**config.mk**
```make
export PLATFORM = ihp-sg13g2
export DESIGN_NAME = gshare_branch_predictor
export DESIGN_NICKNAME = d
export VERILOG_FILES = /design/src/rtl/rv32i_types.sv /design/src/rtl/predictor_array.sv /design/src/rtl/gshare_branch_predictor.sv
export SDC_FILE = /design/constraint.sdc
export NUM_CORES = 2
export LEC_CHECK = 0
export ABC_CLOCK_PERIOD_IN_PS = 2000
export BUFFER_PORTS_ARGS = -buffer_cell sg13g2_buf_4
export CELL_PAD_IN_SITES_DETAIL_PLACEMENT = 1
export CELL_PAD_IN_SITES_GLOBAL_PLACEMENT = 1
export CORE_ASPECT_RATIO = 0.9
export CORE_MARGIN = 20
export CORE_UTILIZATION = 40
export DETAILED_ROUTE_END_ITERATION = 10
export PLACE_DENSITY = 0.66
export SLEW_MARGIN = 15
export SYNTH_ARGS = -nofsm -noshare
export SYNTH_HDL_FRONTEND = slang
export SYNTH_SLANG_ARGS = --single-unit
```
**constraint.sdc**
```tcl
create_clock -name clk -period 2 [get_ports clk]
set_input_delay 0.2 -clock clk [delete_from_list [all_inputs] [get_ports clk]]
set_output_delay 0.2 -clock clk [all_outputs]
set_load 0.005 [all_outputs]
```
**src/rtl/rv32i_types.sv**
```systemverilog
// Shared types for the fetch-stage predictor.
//   prediction_t : two-bit saturating direction counter, ordered snt < wnt < wt < st
//   sat_step     : one training step of a counter toward st (up=1) or snt (up=0)
package rv32i_types;

  typedef enum logic [1:0] {
    snt = 2'b00,
    wnt = 2'b01,
    wt  = 2'b10,
    st  = 2'b11
  } prediction_t;

  function automatic prediction_t sat_step(input prediction_t cur, input logic up);
    prediction_t nxt;
    nxt = cur;
    if (up) begin
      if (cur != st) nxt = prediction_t'(cur + 2'd1);
    end else begin
      if (cur != snt) nxt = prediction_t'(cur - 2'd1);
    end
    return nxt;
  endfunction

endpackage

```
**src/rtl/predictor_array.sv**
```systemverilog
// Small register array used for the PHT and each BTB field.
//   clk, rst          : clock, async active-low reset (every entry -> RESET_VALUE)
//   rd_index/rd_data  : READ_PORTS combinational read ports
//   wr_en/wr_index/wr_data : synchronous write port
module predictor_array #(
  parameter int              WIDTH       = 2,
  parameter int              INDEX_BITS  = 5,
  parameter int              READ_PORTS  = 1,
  parameter logic [WIDTH-1:0] RESET_VALUE = '0
) (
  input  logic                  clk,
  input  logic                  rst,
  input  logic [INDEX_BITS-1:0] rd_index [READ_PORTS],
  output logic [WIDTH-1:0]      rd_data  [READ_PORTS],
  input  logic                  wr_en,
  input  logic [INDEX_BITS-1:0] wr_index,
  input  logic [WIDTH-1:0]      wr_data
);

  localparam int DEPTH = 1 << INDEX_BITS;

  logic [WIDTH-1:0] mem [DEPTH];

  always_ff @(posedge clk or negedge rst) begin
    if (!rst) begin
      for (int i = 0; i < DEPTH; i++) mem[i] <= RESET_VALUE;
    end else if (wr_en) begin
      mem[wr_index] <= wr_data;
    end
  end

  // Reads see pre-write contents; a same-cycle write lands at the edge.
  always_comb begin
    for (int p = 0; p < READ_PORTS; p++) rd_data[p] = mem[rd_index[p]];
  end

endmodule

```
**src/rtl/gshare_branch_predictor.sv**
```systemverilog
// Gshare direction predictor with tagged BTB and resolve statistics.
//   lookup : current_pc -> prediction, predict_taken, btb_hit, pc_prediction, pht_index
//   train  : update, pc_update, update_index, taken, calculated_target, mispredict
//   history: ghr_clear (synchronous, beats a same-cycle shift)
//   stats  : branch_count, mispredict_count (saturating)
module gshare_branch_predictor
  import rv32i_types::*;
#(
  parameter int INDEX_BITS = 5,
  parameter int GHR_BITS   = 5,
  parameter int TAG_BITS   = 8
) (
  input  logic                  clk,
  input  logic                  rst,
  input  logic [31:0]           current_pc,
  output prediction_t           prediction,
  output logic                  predict_taken,
  output logic                  btb_hit,
  output logic [31:0]           pc_prediction,
  output logic [INDEX_BITS-1:0] pht_index,
  input  logic                  update,
  input  logic [31:0]           pc_update,
  input  logic [INDEX_BITS-1:0] update_index,
  input  logic                  taken,
  input  logic [31:0]           calculated_target,
  input  logic                  mispredict,
  input  logic                  ghr_clear,
  output logic [31:0]           branch_count,
  output logic [31:0]           mispredict_count
);

  logic [GHR_BITS-1:0]   ghr;
  logic [GHR_BITS:0]     ghr_shifted;
  logic [INDEX_BITS-1:0] btb_index;
  logic [INDEX_BITS-1:0] btb_wr_index;
  logic [TAG_BITS-1:0]   lookup_tag;
  logic [TAG_BITS-1:0]   update_tag;
  logic [31:0]           branch_count_q;
  logic [31:0]           mispredict_count_q;
  logic                  btb_write;
  prediction_t           pht_next;

  logic [INDEX_BITS-1:0] pht_rd_index [2];
  logic [1:0]            pht_rd_data  [2];
  logic [INDEX_BITS-1:0] btb_rd_index [1];
  logic [0:0]            valid_rd     [1];
  logic [TAG_BITS-1:0]   tag_rd       [1];
  logic [31:0]           target_rd    [1];

  assign btb_index    = current_pc[INDEX_BITS+1:2];
  assign lookup_tag   = current_pc[INDEX_BITS+TAG_BITS+1:INDEX_BITS+2];
  assign btb_wr_index = pc_update[INDEX_BITS+1:2];
  assign update_tag   = pc_update[INDEX_BITS+TAG_BITS+1:INDEX_BITS+2];
  assign pht_index    = btb_index ^ INDEX_BITS'(ghr);

  // Port 0 serves fetch, port 1 reads the counter being trained.
  assign pht_rd_index[0] = pht_index;
  assign pht_rd_index[1] = update_index;
  assign btb_rd_index[0] = btb_index;

  assign pht_next  = sat_step(prediction_t'(pht_rd_data[1]), taken);
  assign btb_write = update && taken;

  predictor_array #(.WIDTH(2), .INDEX_BITS(INDEX_BITS), .READ_PORTS(2), .RESET_VALUE(2'(wnt)))
    u_pht (.clk(clk), .rst(rst), .rd_index(pht_rd_index), .rd_data(pht_rd_data),
           .wr_en(update), .wr_index(update_index), .wr_data(pht_next));

  predictor_array #(.WIDTH(1), .INDEX_BITS(INDEX_BITS), .READ_PORTS(1), .RESET_VALUE(1'b0))
    u_btb_valid (.clk(clk), .rst(rst), .rd_index(btb_rd_index), .rd_data(valid_rd),
                 .wr_en(btb_write), .wr_index(btb_wr_index), .wr_data(1'b1));

  predictor_array #(.WIDTH(TAG_BITS), .INDEX_BITS(INDEX_BITS), .READ_PORTS(1), .RESET_VALUE('0))
    u_btb_tag (.clk(clk), .rst(rst), .rd_index(btb_rd_index), .rd_data(tag_rd),
               .wr_en(btb_write), .wr_index(btb_wr_index), .wr_data(update_tag));

  predictor_array #(.WIDTH(32), .INDEX_BITS(INDEX_BITS), .READ_PORTS(1), .RESET_VALUE('0))
    u_btb_target (.clk(clk), .rst(rst), .rd_index(btb_rd_index), .rd_data(target_rd),
                  .wr_en(btb_write), .wr_index(btb_wr_index), .wr_data(calculated_target));

  assign prediction    = prediction_t'(pht_rd_data[0]);
  assign predict_taken = (prediction == wt) || (prediction == st);
  assign btb_hit       = valid_rd[0][0] && (tag_rd[0] == lookup_tag);
  assign pc_prediction = (btb_hit && predict_taken) ? target_rd[0] : current_pc + 32'd4;

  // Appending taken and dropping the MSB also covers GHR_BITS == 1.
  assign ghr_shifted = {ghr, taken};

  always_ff @(posedge clk or negedge rst) begin
    if (!rst) begin
      ghr <= '0;
    end else if (ghr_clear) begin
      ghr <= '0;
    end else if (update) begin
      ghr <= ghr_shifted[GHR_BITS-1:0];
    end
  end

  always_ff @(posedge clk or negedge rst) begin
    if (!rst) begin
      branch_count_q     <= '0;
      mispredict_count_q <= '0;
    end else if (update) begin
      if (branch_count_q != '1) branch_count_q <= branch_count_q + 32'd1;
      if (mispredict && (mispredict_count_q != '1))
        mispredict_count_q <= mispredict_count_q + 32'd1;
    end
  end

  assign branch_count     = branch_count_q;
  assign mispredict_count = mispredict_count_q;

  // Byte-offset bits and PC bits above the tag never take part in lookup.
  logic unused_pc_bits;
  assign unused_pc_bits = ^{current_pc[1:0], pc_update[1:0],
                            32'(current_pc >> (INDEX_BITS + TAG_BITS + 2)),
                            32'(pc_update  >> (INDEX_BITS + TAG_BITS + 2))};

endmodule

```
==> summary.md <==
| Metric | Value |
|---|---|
| Multi-input gate area | 47800 um^2 |
| WL final | 280000 um |
| Peak VDD IR | 0.00930 V |
| Dpl ws | -1.16 ns |
| Die Y | 567 um |
| Final min period | 2.72 ns |
| Max-fanout violation count | 1 |
| Placed cells | 5345 |
| Crit path from | ghr[2] |
| Die area | 354000 um^2 |
| Worst r2r src | u_pht.mem[49] |
| CTS H-tree depth | 5 |
| Syn avg cell area | 27.5 um^2 |
| Reg2reg setup slack | 0.12 ns |
| Critical path startpoint category | flop |
| Synth Cell Area | 123000 um^2 |
| Synth top area cells | dfrbpq_1 (57%), mux2_1 (21%), mux4_1 (12%), buf_1 (2.5%), xnor2_1 (0.75%) |
| Drt first pass iters | 5 |
| Post-Syn Instances | 4476 |
| Crit path DAT | 2.52 ns |
| Largest stage delay, worst path | 0.22 ns |
| Maximum clock path buffer count | 4 |
| Setup violations, final | 35 |
| Hold endpoint | mispredict_count[6] |
| Critical Path End Type | output pin |
| First-pass GRT wire length | 402000 um |
| Die Wd | 625 um |
| Syn Nets | 4583 |
| Initial Util | 40.4% |
| Largest net degree at the start of global routing | 17 |
| All-Layer GR Usage | 9.95% |
| Relative slew margins | 76.1% |
| Wire length per cell | 49.5 um |
| Root buf cell | buf_16 |
| Slew Limit Fails | 0 |
| Synth area leader | dfrbpq_1 |
| Worst setup margin | -0.724 ns |
| Max Fanout on Critical Path | 7 |
| DRC | 0 |
| Leakage | 10.8 uW |
| Antenna violations before repair | 2 |
| Reg2Reg Depth | 10 |
| Fmax | 0.367 GHz |
| Count of state elements after synthesis | 1445 |
| Post-Layout Cell Count | 5649 |
| RSZ-0062 raised after global routing | true |
| Distinct cells, synth | 35 |
| Worst-path cell chain | xor2_1, buf_8, buf_16, mux4_1, mux4_1, mux2_2, inv_4, nor4_2, and4_2, buf_8, buf_4, buf_8, buf_16, buf_16, buf_8, o21ai_1, buf_4 |
| Via-to-Cell Ratio | 7.29 |
| Final-report hold violation count | 0 |
| Initial DRC Count | 1770 |
| Pwr Density | 547 nW/um^2 |
| Clk slew on worst S/H paths | 0.03 ns |
| Proportion of layout cells with a drive suffix above 1 | 15.0% |
| Most used cell along the critical path | buf_8 |
| # clock sinks | 1445 |
| Fill cells | 17400 |
| Final Power | 79800 uW |
| IO buf count | 192 |
| Worst path slowest cell | mux4_1 |
| Worst Tran Pin Value | 0.600 ns |
| Hold depth | 5 |
| Post-route ant nets | 0 |
| Max Cap Viol | 0 |
| RR Endpoint | u_pht.mem[29] |
| Area of the core | 305000 um^2 |
| Outcome | finished with violations |
| Vias in the first global route | 46600 |
| Ys flop type | dfrbpq_1 |
| Synth warn | 1 |
| Min-Delay Path Class | in2reg |
| Hold Crit Start | mispredict |
| Crit path kind | reg2out |
| Design area | 146000 um^2 |
| Period Utilization, post-route | 136% |
| Failing checks | max-fanout violations, negative setup slack |
| WP data required | 1.80 ns |
| CTS Buf Count | 230 |
| I/O pin cnt | 212 |
| DR vias | 41200 |
| Post-DP HPWL | 206000 um |
| Fin nets | 5743 |
| Clock Latency Late Sink | 0.45 ns |
| GR Overflow Total | 0 |
| Placed cell area | 133000 um^2 |
| Area Growth Syn to Fin | 18.4% |
| Most common cell in the netlist | mux2_1 |
| RD Place Congestion | 0.470 |
| CTS tree | done |
| Seq/Total Area, Yosys | 57.4% |
| Layout Skew | 0.00792 ns |
| Top-area cell type share of the netlist area | 57.4% |
| Num tapcells | 0 |
| Setup_tns | -19.72 ns |
| Most instantiated cells after synthesis | mux2_1 (1454), dfrbpq_1 (1445), buf_1 (426) |
| Sequential cell area | 70800 um^2 |
| Cell row count | 138 |
## cells in the final DEF (no fill, tap or decap), types with 23 or more instances in the layout
cell	count
buf_1	849
buf_16	259
buf_2	144
buf_4	270
buf_8	141
dfrbpq_1	1442
dlygate4sd3_1	45
inv_1	23
mux2_1	1454
mux4_1	399
nand2_1	71
nand2b_1	26
nand3_1	36
nor2_1	122
o21ai_1	46
or2_1	44
xnor2_1	64
xor2_1	36
## critical path, delay by kind of cell, from the launching register on
kind / cells / cell delay [ns]
AO/OA/AOI/OAI: 1 / 0.13
XOR/XNOR: 1 / 0.13
buffers and inverters: 10 / 0.87
flip-flops: 1 / 0.19
multiplexers: 3 / 0.59
AND/OR/NAND/NOR: 2 / 0.17
## layer usage
layer / GRT usage (%) / vias up / wire (um) / part of all wire (%)
Metal3: 17.1 / 334 / 131000 / 47
Metal4: 0.00578 / 2 / 2510 / 0.90
Metal5: 0 / - / 14 / 0.0050
Metal1: - / 20200 / - / -
Metal2: 23.2 / 20600 / 146000 / 52
## state kept, by name (all words and copies together) (netlist names)
register and count:
branch_count 32, ghr 5, mispredict_count 32, u_btb_tag.mem 256
u_btb_target.mem 1024, u_btb_valid.mem 32, u_pht.mem 64
## worst max path at each step
stage / depth (start not counted) / to / slack (ns)
global placement: 17 / pc_prediction[11] / -1.18
detailed placement: 17 / pc_prediction[11] / -1.16
finish: 17 / pc_prediction[29] / -0.72
floorplan: 15 / pc_prediction[29] / -0.02
CTS: 16 / pc_prediction[11] / -0.91
global route: 16 / pc_prediction[29] / -0.99
## cell type report
| type | count | area share (%) |
|---|---|---|
| antenna | 2 | 0.00746 |
| clock buffer | 241 | 7.49 |
| clock inverter | 2 | 0.00870 |
| inverter | 24 | 0.0945 |
| multi-input combinational | 2468 | 32.7 |
| sequential | 1445 | 48.5 |
| timing repair buffer | 1467 | 11.1 |
## timing repair
item                                    4_1_cts  5_1_grt
pin swaps                                    10        8
hold endpoints to repair                    403        0
setup buffers                                14        6
hold buffers                                 45        0
endpoints found under the setup margin       36       60
gates resized for setup                      46       34
## stage by stage
step	utilization, %	hold slack (ns)
after floorplan	-	0.263
after global placement	43.8	0.274
after detailed placement	43.8	0.285
after CTS	47.8	0.0109
after global routing	47.8	0.0151
final	47.8	0.144
## power breakdown
| group | internal [uW] | total, uW | switching (uW) |
|---|---|---|---|
| sequential | 44400 | 46000 | 1520 |
| combinational | 4490 | 7240 | 2750 |
| clock | 17500 | 26600 | 9050 |
## cell families (layout without fill, tap and decap cells)
kind of cell	after synthesis	count (layout)	share of synthesized area [%]
simple gates	442	442	3.14
compound gates	72	72	0.573
mux	1854	1854	33.8
other cells	0	2	0
flops	1445	1445	57.4
buf+inv	563	1734	3.92
xor+xnor	100	100	1.18
No activity file was read; power rests on OpenSTA's default activity.
